## src/rtl/alu_arb_pkg.sv

```systemverilog
// alu_arb_pkg: shared definitions for the two-requester ALU arbiter.
//   - state_t     : arbiter FSM states (IDLE, EXEC, RESP)
//   - OP_W        : ALU opcode width
//   - FLAG_*      : bit positions of the ALU flags inside a packed flag vector
//   - OP_*        : opcode encodings understood by the shared alu
package alu_arb_pkg;

  typedef enum logic [1:0] {
    ST_IDLE = 2'd0,
    ST_EXEC = 2'd1,
    ST_RESP = 2'd2
  } state_t;

  localparam int OP_W = 3;

  localparam int NUM_FLAGS  = 4;
  localparam int FLAG_CARRY = 0;
  localparam int FLAG_OVF   = 1;
  localparam int FLAG_ZERO  = 2;
  localparam int FLAG_NEG   = 3;

  localparam logic [OP_W-1:0] OP_ADD = 3'b000;
  localparam logic [OP_W-1:0] OP_SUB = 3'b001;
  localparam logic [OP_W-1:0] OP_AND = 3'b010;
  localparam logic [OP_W-1:0] OP_OR  = 3'b011;
  localparam logic [OP_W-1:0] OP_XOR = 3'b100;
  localparam logic [OP_W-1:0] OP_NOT = 3'b101;
  localparam logic [OP_W-1:0] OP_SHL = 3'b110;
  localparam logic [OP_W-1:0] OP_SHR = 3'b111;

endpackage

```

## src/rtl/alu_arbiter_if.sv

```systemverilog
// alu_arbiter_if: bundles the two request channels and the response channel.
//   req0_* / req1_* : operation from requester 0 / 1 (valid, ready, a, b, op)
//   rsp_*           : tagged result channel (valid, ready, id, res, four flags)
// Modports: slave = the arbiter, master = requesters plus response consumer.
//
// Handshake: a transfer happens on a rising edge where valid and ready are both
// high. Once valid is raised the sender holds it and its payload until the
// transfer. The arbiter's reqN_ready is combinational from reqN_valid, so a
// requester must never make valid depend on ready. rsp_valid is registered and
// the rsp_* payload stays constant for as long as rsp_ready is low.
interface alu_arbiter_if #(
  parameter int WIDTH = 6
);
  import alu_arb_pkg::*;

  logic             req0_valid;
  logic             req0_ready;
  logic [WIDTH-1:0] req0_a;
  logic [WIDTH-1:0] req0_b;
  logic [OP_W-1:0]  req0_op;

  logic             req1_valid;
  logic             req1_ready;
  logic [WIDTH-1:0] req1_a;
  logic [WIDTH-1:0] req1_b;
  logic [OP_W-1:0]  req1_op;

  logic             rsp_valid;
  logic             rsp_ready;
  logic             rsp_id;
  logic [WIDTH-1:0] rsp_res;
  logic             rsp_carry;
  logic             rsp_overflow;
  logic             rsp_zero;
  logic             rsp_neg;

  modport slave (
    input  req0_valid, req0_a, req0_b, req0_op,
    input  req1_valid, req1_a, req1_b, req1_op,
    input  rsp_ready,
    output req0_ready, req1_ready,
    output rsp_valid, rsp_id, rsp_res, rsp_carry, rsp_overflow, rsp_zero, rsp_neg
  );

  modport master (
    output req0_valid, req0_a, req0_b, req0_op,
    output req1_valid, req1_a, req1_b, req1_op,
    output rsp_ready,
    input  req0_ready, req1_ready,
    input  rsp_valid, rsp_id, rsp_res, rsp_carry, rsp_overflow, rsp_zero, rsp_neg
  );

endinterface

```

## src/rtl/alu.sv

```systemverilog
// alu: purely combinational WIDTH-bit ALU shared by the arbiter.
//   a, b     in  WIDTH  operands
//   op       in  OP_W   opcode (see OP_* in alu_arb_pkg)
//   res      out WIDTH  result
//   carry    out 1      add carry-out / subtract borrow / bit shifted out
//   overflow out 1      two's-complement overflow for add and subtract
//   zero     out 1      res is all zeros
//   neg      out 1      MSB of res
module alu
  import alu_arb_pkg::*;
#(
  parameter int WIDTH = 6
) (
  input  logic [WIDTH-1:0] a,
  input  logic [WIDTH-1:0] b,
  input  logic [OP_W-1:0]  op,
  output logic [WIDTH-1:0] res,
  output logic             carry,
  output logic             overflow,
  output logic             zero,
  output logic             neg
);

  logic [WIDTH:0] sum;
  logic [WIDTH:0] diff;

  // One extra bit catches carry-out of the add and borrow of the subtract.
  assign sum  = {1'b0, a} + {1'b0, b};
  assign diff = {1'b0, a} - {1'b0, b};

  always_comb begin
    res      = '0;
    carry    = 1'b0;
    overflow = 1'b0;
    case (op)
      OP_ADD: begin
        res      = sum[WIDTH-1:0];
        carry    = sum[WIDTH];
        overflow = (a[WIDTH-1] == b[WIDTH-1]) && (sum[WIDTH-1] != a[WIDTH-1]);
      end
      OP_SUB: begin
        res      = diff[WIDTH-1:0];
        carry    = diff[WIDTH];
        overflow = (a[WIDTH-1] != b[WIDTH-1]) && (diff[WIDTH-1] != a[WIDTH-1]);
      end
      OP_AND: res = a & b;
      OP_OR:  res = a | b;
      OP_XOR: res = a ^ b;
      OP_NOT: res = ~a;
      OP_SHL: begin
        res   = {a[WIDTH-2:0], 1'b0};
        carry = a[WIDTH-1];
      end
      OP_SHR: begin
        res   = {1'b0, a[WIDTH-1:1]};
        carry = a[0];
      end
      default: res = '0;
    endcase
  end

  assign zero = (res == '0);
  assign neg  = res[WIDTH-1];

endmodule

```

## src/rtl/alu_arbiter.sv

```systemverilog
// alu_arbiter: shares one alu between two requesters with round-robin grant.
//   clk       in   clock, rising edge
//   rst       in   asynchronous active-high reset
//   bus       slave modport of alu_arbiter_if (two request channels + response)
//   busy      out  high whenever the FSM is not in IDLE
//   ops_done  out  CNT_W  wrapping count of completed response handshakes
//   dbg_state out  current FSM state
// Flow: IDLE accepts one operation and latches it, EXEC registers the alu
// outputs, RESP presents them until the consumer takes them.
module alu_arbiter
  import alu_arb_pkg::*;
#(
  parameter int WIDTH = 6,
  parameter int CNT_W = 16
) (
  input  logic             clk,
  input  logic             rst,
  alu_arbiter_if.slave     bus,
  output logic             busy,
  output logic [CNT_W-1:0] ops_done,
  output state_t           dbg_state
);

  localparam logic [CNT_W-1:0] CNT_ONE = {{(CNT_W-1){1'b0}}, 1'b1};

  state_t               state_q, state_d;
  logic                 last_grant_q, last_grant_d;
  logic                 cur_id_q, cur_id_d;
  logic [WIDTH-1:0]     a_q, a_d;
  logic [WIDTH-1:0]     b_q, b_d;
  logic [OP_W-1:0]      op_q, op_d;
  logic                 rsp_valid_q, rsp_valid_d;
  logic                 rsp_id_q, rsp_id_d;
  logic [WIDTH-1:0]     rsp_res_q, rsp_res_d;
  logic [NUM_FLAGS-1:0] rsp_flags_q, rsp_flags_d;
  logic                 busy_q, busy_d;
  logic [CNT_W-1:0]     ops_done_q, ops_done_d;

  logic                 grant0;
  logic                 grant1;

  logic [WIDTH-1:0]     alu_res;
  logic                 alu_carry;
  logic                 alu_overflow;
  logic                 alu_zero;
  logic                 alu_neg;

  alu #(WIDTH) u_alu (
    .a        (a_q),
    .b        (b_q),
    .op       (op_q),
    .res      (alu_res),
    .carry    (alu_carry),
    .overflow (alu_overflow),
    .zero     (alu_zero),
    .neg      (alu_neg)
  );

  // Grant decode. On a tie the requester that did not win last time goes,
  // so a requester holding valid high can never starve the other one.
  always_comb begin
    grant0 = 1'b0;
    grant1 = 1'b0;
    if (state_q == ST_IDLE) begin
      if (bus.req0_valid && bus.req1_valid) begin
        grant0 = last_grant_q;
        grant1 = ~last_grant_q;
      end else begin
        grant0 = bus.req0_valid;
        grant1 = bus.req1_valid;
      end
    end
  end

  always_comb begin
    state_d      = state_q;
    last_grant_d = last_grant_q;
    cur_id_d     = cur_id_q;
    a_d          = a_q;
    b_d          = b_q;
    op_d         = op_q;
    rsp_valid_d  = rsp_valid_q;
    rsp_id_d     = rsp_id_q;
    rsp_res_d    = rsp_res_q;
    rsp_flags_d  = rsp_flags_q;
    busy_d       = busy_q;
    ops_done_d   = ops_done_q;
    case (state_q)
      ST_IDLE: begin
        if (grant0 || grant1) begin
          a_d          = grant1 ? bus.req1_a  : bus.req0_a;
          b_d          = grant1 ? bus.req1_b  : bus.req0_b;
          op_d         = grant1 ? bus.req1_op : bus.req0_op;
          cur_id_d     = grant1;
          last_grant_d = grant1;
          busy_d       = 1'b1;
          state_d      = ST_EXEC;
        end
      end
      ST_EXEC: begin
        rsp_res_d              = alu_res;
        rsp_flags_d[FLAG_CARRY] = alu_carry;
        rsp_flags_d[FLAG_OVF]   = alu_overflow;
        rsp_flags_d[FLAG_ZERO]  = alu_zero;
        rsp_flags_d[FLAG_NEG]   = alu_neg;
        rsp_id_d               = cur_id_q;
        rsp_valid_d            = 1'b1;
        state_d                = ST_RESP;
      end
      ST_RESP: begin
        if (bus.rsp_ready) begin
          ops_done_d  = ops_done_q + CNT_ONE;
          rsp_valid_d = 1'b0;
          busy_d      = 1'b0;
          state_d     = ST_IDLE;
        end
      end
      default: begin
        rsp_valid_d = 1'b0;
        busy_d      = 1'b0;
        state_d     = ST_IDLE;
      end
    endcase
  end

  // last_grant resets to 1 so requester 0 wins the first tie.
  always_ff @(posedge clk or posedge rst) begin
    if (rst) begin
      state_q      <= ST_IDLE;
      last_grant_q <= 1'b1;
      cur_id_q     <= 1'b0;
      a_q          <= '0;
      b_q          <= '0;
      op_q         <= '0;
      rsp_valid_q  <= 1'b0;
      rsp_id_q     <= 1'b0;
      rsp_res_q    <= '0;
      rsp_flags_q  <= '0;
      busy_q       <= 1'b0;
      ops_done_q   <= '0;
    end else begin
      state_q      <= state_d;
      last_grant_q <= last_grant_d;
      cur_id_q     <= cur_id_d;
      a_q          <= a_d;
      b_q          <= b_d;
      op_q         <= op_d;
      rsp_valid_q  <= rsp_valid_d;
      rsp_id_q     <= rsp_id_d;
      rsp_res_q    <= rsp_res_d;
      rsp_flags_q  <= rsp_flags_d;
      busy_q       <= busy_d;
      ops_done_q   <= ops_done_d;
    end
  end

  assign bus.req0_ready   = grant0;
  assign bus.req1_ready   = grant1;
  assign bus.rsp_valid    = rsp_valid_q;
  assign bus.rsp_id       = rsp_id_q;
  assign bus.rsp_res      = rsp_res_q;
  assign bus.rsp_carry    = rsp_flags_q[FLAG_CARRY];
  assign bus.rsp_overflow = rsp_flags_q[FLAG_OVF];
  assign bus.rsp_zero     = rsp_flags_q[FLAG_ZERO];
  assign bus.rsp_neg      = rsp_flags_q[FLAG_NEG];
  assign busy             = busy_q;
  assign ops_done         = ops_done_q;
  assign dbg_state        = state_q;

endmodule
```

## src/flat_wrapper.sv

```systemverilog
// flat-port wrapper written by rule: the top's interface ports become plain ports
module alu_arbiter_flat import alu_arb_pkg::*;
#(
  parameter int WIDTH = 6,
  parameter int CNT_W = 16
)
  (clk, rst, busy, ops_done, dbg_state, bus_req0_valid, bus_req0_a, bus_req0_b, bus_req0_op, bus_req1_valid, bus_req1_a, bus_req1_b, bus_req1_op, bus_rsp_ready, bus_req0_ready, bus_req1_ready, bus_rsp_valid, bus_rsp_id, bus_rsp_res, bus_rsp_carry, bus_rsp_overflow, bus_rsp_zero, bus_rsp_neg);
  alu_arbiter_if #(.WIDTH(WIDTH)) bus_i ();
  input  logic clk;
  input  logic rst;
  output logic busy;
  output logic [CNT_W-1:0] ops_done;
  output state_t dbg_state;
  input wire logic [$bits(bus_i.req0_valid)-1:0] bus_req0_valid;
  input wire logic [$bits(bus_i.req0_a)-1:0] bus_req0_a;
  input wire logic [$bits(bus_i.req0_b)-1:0] bus_req0_b;
  input wire logic [$bits(bus_i.req0_op)-1:0] bus_req0_op;
  input wire logic [$bits(bus_i.req1_valid)-1:0] bus_req1_valid;
  input wire logic [$bits(bus_i.req1_a)-1:0] bus_req1_a;
  input wire logic [$bits(bus_i.req1_b)-1:0] bus_req1_b;
  input wire logic [$bits(bus_i.req1_op)-1:0] bus_req1_op;
  input wire logic [$bits(bus_i.rsp_ready)-1:0] bus_rsp_ready;
  output wire logic [$bits(bus_i.req0_ready)-1:0] bus_req0_ready;
  output wire logic [$bits(bus_i.req1_ready)-1:0] bus_req1_ready;
  output wire logic [$bits(bus_i.rsp_valid)-1:0] bus_rsp_valid;
  output wire logic [$bits(bus_i.rsp_id)-1:0] bus_rsp_id;
  output wire logic [$bits(bus_i.rsp_res)-1:0] bus_rsp_res;
  output wire logic [$bits(bus_i.rsp_carry)-1:0] bus_rsp_carry;
  output wire logic [$bits(bus_i.rsp_overflow)-1:0] bus_rsp_overflow;
  output wire logic [$bits(bus_i.rsp_zero)-1:0] bus_rsp_zero;
  output wire logic [$bits(bus_i.rsp_neg)-1:0] bus_rsp_neg;
  assign bus_i.req0_valid = bus_req0_valid;
  assign bus_i.req0_a = bus_req0_a;
  assign bus_i.req0_b = bus_req0_b;
  assign bus_i.req0_op = bus_req0_op;
  assign bus_i.req1_valid = bus_req1_valid;
  assign bus_i.req1_a = bus_req1_a;
  assign bus_i.req1_b = bus_req1_b;
  assign bus_i.req1_op = bus_req1_op;
  assign bus_i.rsp_ready = bus_rsp_ready;
  assign bus_req0_ready = bus_i.req0_ready;
  assign bus_req1_ready = bus_i.req1_ready;
  assign bus_rsp_valid = bus_i.rsp_valid;
  assign bus_rsp_id = bus_i.rsp_id;
  assign bus_rsp_res = bus_i.rsp_res;
  assign bus_rsp_carry = bus_i.rsp_carry;
  assign bus_rsp_overflow = bus_i.rsp_overflow;
  assign bus_rsp_zero = bus_i.rsp_zero;
  assign bus_rsp_neg = bus_i.rsp_neg;
  alu_arbiter #(.WIDTH(WIDTH), .CNT_W(CNT_W)) u_core (.clk(clk), .rst(rst), .bus(bus_i), .busy(busy), .ops_done(ops_done), .dbg_state(dbg_state));
endmodule
```

## config.mk

```make
export PLATFORM = ihp-sg13g2
export DESIGN_NAME = alu_arbiter_flat
export DESIGN_NICKNAME = d
export VERILOG_FILES = /design/src/rtl/alu_arb_pkg.sv /design/src/rtl/alu_arbiter_if.sv /design/src/rtl/alu.sv /design/src/rtl/alu_arbiter.sv /design/src/flat_wrapper.sv
export SDC_FILE = /design/constraint.sdc
export NUM_CORES = 1
export LEC_CHECK = 0
export BUFFER_PORTS_ARGS = -buffer_cell sg13g2_buf_2
export CORE_UTILIZATION = 50
export DETAILED_ROUTE_END_ITERATION = 12
export GPL_TIMING_DRIVEN = 0
export PLACE_DENSITY = 0.74
export SYNTH_ARGS = -nofsm -noshare
export SYNTH_HDL_FRONTEND = slang
export SYNTH_HIERARCHICAL = 1
export SYNTH_SLANG_ARGS = --single-unit
export TNS_END_PERCENT = 10
```

## constraint.sdc

```tcl
create_clock -name clk -period 2.7 [get_ports clk]
set_input_delay 0 -clock clk [delete_from_list [all_inputs] [get_ports clk]]
set_output_delay 0 -clock clk [all_outputs]
set_load 0.02 [all_outputs]
```

==> impl_results.md, run 1 <==
* Die Y at between 100 and 150 um
* Placed cell area at approximately 6600 um2
* Element type at the critical path start: flip-flop
* Number of max-cap violations at 0
* Design area at 7270 um2
* Core area at 11300 um2
* Critical-path maximum fanout at 8
* Final HPWL DP at 10100 um
* VDD IR-drop max at 0.00548 V
* Most used DFF post-synth: dfrbpq_1
* Clk sinks at 48
* Taps Inserted at 0
* Worst setup EP type: flip-flop
* Layout overhead on the synthesized area at 25.5%
* WL Metal2 at 6920 um
* RD Place Congestion at 0.547
* Dominant cells by area after synthesis: dfrbpq_1 (41%), o21ai_1 (5.0%), a21oi_1 (4.9%), mux2_1 (4.4%), nand2_1 (4.3%)
* Placed Instances at around 490
* Reg2reg path depth at 10
* Largest net degree at the start of global routing at 9
* Sequential area share after synthesis at 40.6%
* Synth Instances at 386
* Die X at 143 um
* Max_slew headroom at approximately 84%
* Max clock buf depth at 2
* Required time of the critical path at ~2800 ps
* Final hold violation count at 0
* Top layer reached by signal wires: Metal4
* Antenna Cells at 0
* Clock-pin transition on the worst setup and hold timing paths at 50 ps
* Metal4 wire length at ~660 um
* Fmax at 523 MHz
* Seq cells post-synth at 48
* LEAKAGE at 304 nW
* Metal3 routed WL at 5600 um
* Clock root cell: buf_4
* First-pass GRT wire length at 21000 um
* DRT iter0 DRCs at 303
* Status: finished, final reports clean
* Total CTS buffers at 9
* Total Nets Final at between 500 and 600
* Power Density at 528 nW/um2
* Unique masters post-synth at 37
* CTS tree: built
* Unrepaired setup endpoints after global routing: false
* Hold Crit Depth at 3
* Fin cells at 525
* Post-CTS repair timing setup buffer count at 0
* Fin crit share at between 70% and 80%
* Reg-to-reg slack, setup at 790 ps
* Max-slew violations at 0
* Yosys top cell by area: dfrbpq_1
* CP Capture Point: u_core/rsp_flags_q[2]$_DFFE_PP0P_
* Clock Latency Late Sink at 230 ps
* RR Startpoint: u_core/a_q[0]$_DFFE_PP0P_
* Endpoints failing setup at 0
* TNS Setup at 0 ps
* Crit path time final at 1910 ps
* DRT Wirelength at 13200 um
* Share of the synthesized area in the top cell type at 40.6%
* # rows at 28
* Top-Level Pins at 68
* Worst-Margin Slew at 406 ps
* Total number of vias at 3351
* Syn_nets at between 400 and 500
* Hold_sp: bus_rsp_ready
* Syn_area_per_cell at roughly 15 um2
* Skew final at 6.62 ps
* Post-CTS Resized at 0
* Synth Cell Area at 5790 um2
* Drt pass-1 iters at 4
* R2r endpoint: u_core/rsp_flags_q[2]$_DFFE_PP0P_
* DRC Markers at 0
* Worst Setup SP: u_core/a_q[0]$_DFFE_PP0P_
* Fin Hold WS at 29.7 ps
* Wirelength per Cell at 25.1 um
* Critical Path AT at 2020 ps
* IO Port Bufs at between 60 and 70
* Post-DR vias/cell at 6.38
* Hold Path Class: input pin to flip-flop
* Die area at 20300 um2
* Global route overflow at 0
* WS Path Type: flip-flop to flip-flop
* Synth warn at 5
* Pins over their fanout limit at 0
* Global Route Usage Sum at 9.06%
* Detail Route Antenna Nets at 0
* Share of post-route cells with drive strength above 1 at 19.8%
* CTS H-tree lvls at 3
* Vias in the first global route at about 3200
* Initial antenna violation count at 0
* Starting Density at 51.1%
==> metal layers <==
layer | GRT usage [%] | up-vias
Metal5 | 0 | -
Metal4 | 0.0922 | 0
Metal2 | 24.2 | 1565
Metal3 | 13.2 | 128
Metal1 | - | 1658
==> layout by cell type (no fill, tap or decap), drive strengths merged, types with 4 or more instances in the layout <==
| cell type | n |
|---|---|
| a21o | 11 |
| a21oi | 31 |
| a221oi | 5 |
| a22oi | 22 |
| and2 | 5 |
| buf | 134 |
| dfrbpq | 48 |
| dlygate4sd3 | 31 |
| inv | 33 |
| mux2 | 15 |
| nand2 | 36 |
| nand2b | 12 |
| nand3 | 9 |
| nand4 | 8 |
| nor2 | 26 |
| nor2b | 11 |
| nor3 | 15 |
| nor4 | 8 |
| o21ai | 32 |
| or4 | 4 |
| xnor2 | 13 |
| xor2 | 8 |
==> registers in the layout, summed over array words and instances, names as in the netlist <==
name / flops
u_core/bus.rsp_valid: 1
u_core/busy: 1
u_core/dbg_state: 2
u_core/rsp_flags_q: 4
u_core/a_q: 6
u_core/cur_id_q: 1
u_core/last_grant_q: 1
u_core/op_q: 3
u_core/b_q: 6
u_core/bus.rsp_res: 6
u_core/ops_done: 16
u_core/bus.rsp_id: 1
==> cell type report <==
class	count	area, um2
buffer	26	354
fill	584	4060
timing repair buffer	130	1350
sequential	48	2350
inverter	33	185
clock buffer	9	131
multi-input combinational	279	2900
==> through the flow <==
stage / setup WS (ps) / power, mW / utilization (%)
2_1_floorplan: 1250 / 2.80 / -
3_3_place_gp: 1010 / 3.23 / 56.5
3_5_place_dp: 816 / 3.36 / 58.5
4_1_cts: 792 / 3.81 / 64.2
5_1_grt: 657 / 4.09 / 64.2
6_report: 788 / 3.84 / 64.2
==> logic make-up (layout without fill, tap and decap cells) <==
family | Yosys count | after routing | synth area share [%]
AO/OA/AOI/OAI | 101 | 101 | 17.7
XOR/XNOR | 21 | 21 | 5.26
buffers and inverters | 59 | 198 | 9.31
flip-flops | 48 | 48 | 40.6
multiplexers | 15 | 15 | 4.73
AND/OR/NAND/NOR | 142 | 142 | 22.4
==> cells in the mapped netlist (2+ instances only) <==
cell type  count
mux2_1        14
a221oi_1       5
inv_2          3
and3_1         2
a21oi_1       31
buf_1         10
dfrbpq_1      48
nand4_1        8
or3_1          2
nor4_2         2
a21o_1        11
and2_1         5
nand3b_1       2
inv_1         30
o21ai_1       32
nand2_1       34
buf_8          5
nor2b_2        2
nor2_1        25
buf_2          5
nor3_1        15
nand3_1        9
xnor2_1       13
or4_1          4
nor4_1         6
buf_4          5
nand2b_1      11
xor2_1         8
a22oi_1       22
nand2_2        2
nor2b_1        9
==> power by group <==
group / switching, mW / internal, mW / total, mW
combinational: 1.10 / 1.00 / 2.10
sequential: 0.154 / 1.32 / 1.47
clock: 0.147 / 0.123 / 0.270
==> worst max-delay path, stage by stage, from the launching register on <==
cell and delay [ps]:
dfrbpq_1 220, buf_16 90, buf_1 150, a21o_1 160, a221oi_1 360, nor3_1 100, o21ai_1 160, nor3_1 60
or4_1 250, nor4_2 140, mux2_1 110
==> worst min path at each step <==
stage                                      end  slack, ps
4_1_cts        u_core/dbg_state[1]$_DFFE_PP0P_         20
3_5_place_dp        u_core/op_q[0]$_DFFE_PP0P_        180
6_report       u_core/dbg_state[1]$_DFFE_PP0P_         30
5_1_grt        u_core/dbg_state[1]$_DFFE_PP0P_         30
3_3_place_gp         u_core/b_q[1]$_DFFE_PP0P_        170
2_1_floorplan        u_core/a_q[4]$_DFFE_PP0P_        110
==> repair_timing <==
action	4_1_cts	5_1_grt
hold buffers	31	0
setup endpoints to repair	0	0
endpoints found under the hold margin	16	0
Power figures use the tool's default switching activity.
==> run 2, diff against run 1 <==
PLACE_DENSITY = 0.77   (was 0.74)
clock period = 1.6 ns   (was 2.7 ns; I/O delays follow)
==> impl_results.md, run 2 (synthesized netlist as in run 1, its figures left out) <==
* Status: finished, violations left
* Failing checks: setup timing
* Sw Ratio at 36.7% (+0.29 points)
* Top-Level Pins at 68 (unchanged)
* Wirelength per Cell at 25.3 um (+0.87%)
* Most frequent cells in the layout: buf_2 (79), buf_1 (47), dfrbpq_1 (41)
* Gate power share at 55.4% (+0.7 points)
* Clock Latency Late Sink at 220 ps (about the same)
* IO Port Bufs at 67 (unchanged)
* Total Nets Final at 581 (+3.4%)
* Clk pwr share at 6.7% (-0.3 points)
* Max clock buf depth at 2 (unchanged)
* Post-DR vias/cell at 6.33 (-0.79%)
* # rows at 28 (unchanged)
* Clock root cell: buf_4
* Pins over their fanout limit at 0 (unchanged)
* Cell family with most CP delay: simple AND/OR/NAND/NOR gates
* Worst setup EP type: flip-flop
* Global Route Usage Sum at 9.31% (+0.24 points)
* Reg2reg path depth at 10 (unchanged)
* CTS tree: built
* Detail Route Antenna Nets at 0 (unchanged)
* First-pass GRT wire length at 21700 um (+3.2%)
* Die Y at 143 um (unchanged)
* Crit path time final at 1620 ps (-291 ps)
* Hold Path End: u_core/dbg_state[1]$_DFFE_PP0P_
* Element type at the critical path start: flip-flop
* Final HPWL DP at 10100 um (-0.23%)
* Number of max-cap violations at 0 (unchanged)
* Final hold violation count at 0 (unchanged)
* Skew final at 9.28 ps (+2.66 ps)
* CTS H-tree lvls at 3 (unchanged)
* Critical-path maximum fanout at 8 (unchanged)
* Die X at 143 um (unchanged)
* Largest net degree at the start of global routing at 9 (unchanged)
* Share of post-route cells with drive strength above 1 at 23.9% (+4.1 points)
* Unrepaired setup endpoints after global routing: true
* Max_slew headroom at 90.4% (+6.6 points)
* Global route overflow at 0 (unchanged)
* Layout overhead on the synthesized area at 29.8%
* RR Startpoint: u_core/b_q[1]$_DFFE_PP0P_
* Worst-Margin Slew at 240 ps (-166 ps)
* Total CTS buffers at 9 (unchanged)
* Max incr delay on CP at 260 ps (-100 ps)
* Clock-pin transition on the worst setup and hold timing paths at 40 ps (about the same)
* WP buf/inv at 2 (unchanged)
* Hold Path Class: input pin to flip-flop
* Die area at 20300 um2 (unchanged)
* Power Density at 890 nW/um2 (+68%)
* Total number of vias at 3445 (+2.8%)
* Fmax at 617 MHz (+18%)
* Core area at 11300 um2 (unchanged)
* Slowest cell on the critical path: or4_1
* Required time of the critical path at 1700 ps (-1110 ps)
* Fin crit share at 101% (+30 points)
* DRT iter0 DRCs at 314 (+3.6%)
* Max-slew violations at 0 (unchanged)
* TNS Setup at -20.9 ps (-20.9 ps)
* R2r endpoint: u_core/rsp_flags_q[2]$_DFFE_PP0P_
* Max FFs per register at 16 (unchanged)
* Taps Inserted at 0 (unchanged)
* Vias in the first global route at 3331 (+3.7%)
* Endpoints failing setup at 1 (+1)
* NetSw at 2.45 mW (+76%)
* Register share of total power at 37.9% (-0.4 points)
* VDD IR-drop max at 0.0122 V (+120%)
* WS Path Type: flip-flop to flip-flop
* DRC Markers at 0 (unchanged)
* Drt pass-1 iters at 5 (+1)
* Initial antenna violation count at 0 (unchanged)
* LEAKAGE at 296 nW (-2.3%)
* Clk sinks at 48 (unchanged)
* Crit-path cells: buf_8 > nor2b_1 > o21ai_1 > buf_2 > a221oi_1 > nand2b_2 > and4_1 > or4_1 > nor4_2 > mux2_1
* Starting Density at 51.1% (unchanged)
* Commonest non-fill, non-tap cell in the layout: buf_2
* DRT Wirelength at 13800 um (+4.5%)
* Critical Path AT at 1720 ps (-300 ps)
* Antenna Cells at 0 (unchanged)
* Int Pwr at 4.24 mW (+73%)
* Hold_sp: bus_rsp_ready
* Setup ws final at -20.9 ps (-809 ps)
* RD Place Congestion at 0.538 (-1.7%)
* Reg-to-reg slack, setup at -20 ps (-810 ps)
* Hold Crit Depth at 3 (unchanged)
* Worst slack, placed at -292 ps (-1110 ps)
run 2: cell types whose count changed in the layout (fill, tap and decap cells not counted), moves of 2 or more:
cell / delta
buf_1: +5
dfrbpq_1: -7
dfrbpq_2: +7
nor3_1: -2
buf_2: +7
buf_8: +4
buf_4: +4
nor3_2: +2
run 2: layout make-up:
| type | instances | area (um2) |
|---|---|---|
| fill | 549 | 3810 |
| sequential | 48 | 2360 |
| inverter | 33 | 185 |
| multi-input combinational | 279 | 2930 |
| timing repair buffer | 152 | 1610 |
| buffer | 23 | 292 |
| clock buffer | 9 | 131 |
run 2: how the worst max path moves through the flow:
stage	start	endpoint	slack, ps	cells past startpoint
2_1_floorplan	u_core/a_q[0]$_DFFE_PP0P_	u_core/rsp_flags_q[2]$_DFFE_PP0P_	150	9
3_3_place_gp	u_core/b_q[0]$_DFFE_PP0P_	u_core/rsp_flags_q[2]$_DFFE_PP0P_	-70	8
3_5_place_dp	u_core/a_q[0]$_DFFE_PP0P_	u_core/rsp_flags_q[2]$_DFFE_PP0P_	-290	10
4_1_cts	u_core/a_q[1]$_DFFE_PP0P_	u_core/rsp_flags_q[2]$_DFFE_PP0P_	-10	10
5_1_grt	u_core/b_q[1]$_DFFE_PP0P_	u_core/rsp_flags_q[2]$_DFFE_PP0P_	-120	10
6_report	u_core/b_q[1]$_DFFE_PP0P_	u_core/rsp_flags_q[2]$_DFFE_PP0P_	-20	10
run 2: power groups by stage:
stage          registers [mW]  logic [mW]  clock network [mW]
4_1_cts                  2.51        3.51               0.455
5_1_grt                  2.58        4.03               0.500
3_3_place_gp             2.53        2.91                   0
3_5_place_dp             2.51        3.16                   0
6_report                 2.54        3.71               0.447
2_1_floorplan            2.57        2.15                   0
run 2: through the flow:
stage	util, %	power, mW	area, um2	hold slack, ps	std cells
2_1_floorplan	-	4.72	5790	107	386
3_3_place_gp	56.5	5.44	6400	175	453
3_5_place_dp	58.5	5.66	6630	177	485
4_1_cts	65.5	6.48	7420	12.4	539
5_1_grt	66.4	7.11	7520	5.71	544
6_report	66.4	6.69	7520	20.8	544
run 2: what timing repair did:
action | 4_1_cts | 5_1_grt
hold buffers | 31 | 0
setup buffers | 17 | 7
pin swaps | 12 | 12
resized for setup | 21 | 21
endpoints found under the hold margin | 16 | 0
endpoints found under the setup margin | 8 | 11
run 2: per-layer routing:
metal	GRT usage, %	vias up	wire length, um
Metal1	-	1696	-
Metal2	24.9	1580	7360
Metal4	0.0461	0	708
Metal5	0	-	0
Metal3	13.6	169	5710
run 2: worst register-to-register path: cells and delay by family (launching register included):
family | cells | stage delay (ps)
compound gates | 2 | 220
mux | 1 | 110
simple gates | 5 | 730
flops | 1 | 200
buf+inv | 2 | 230
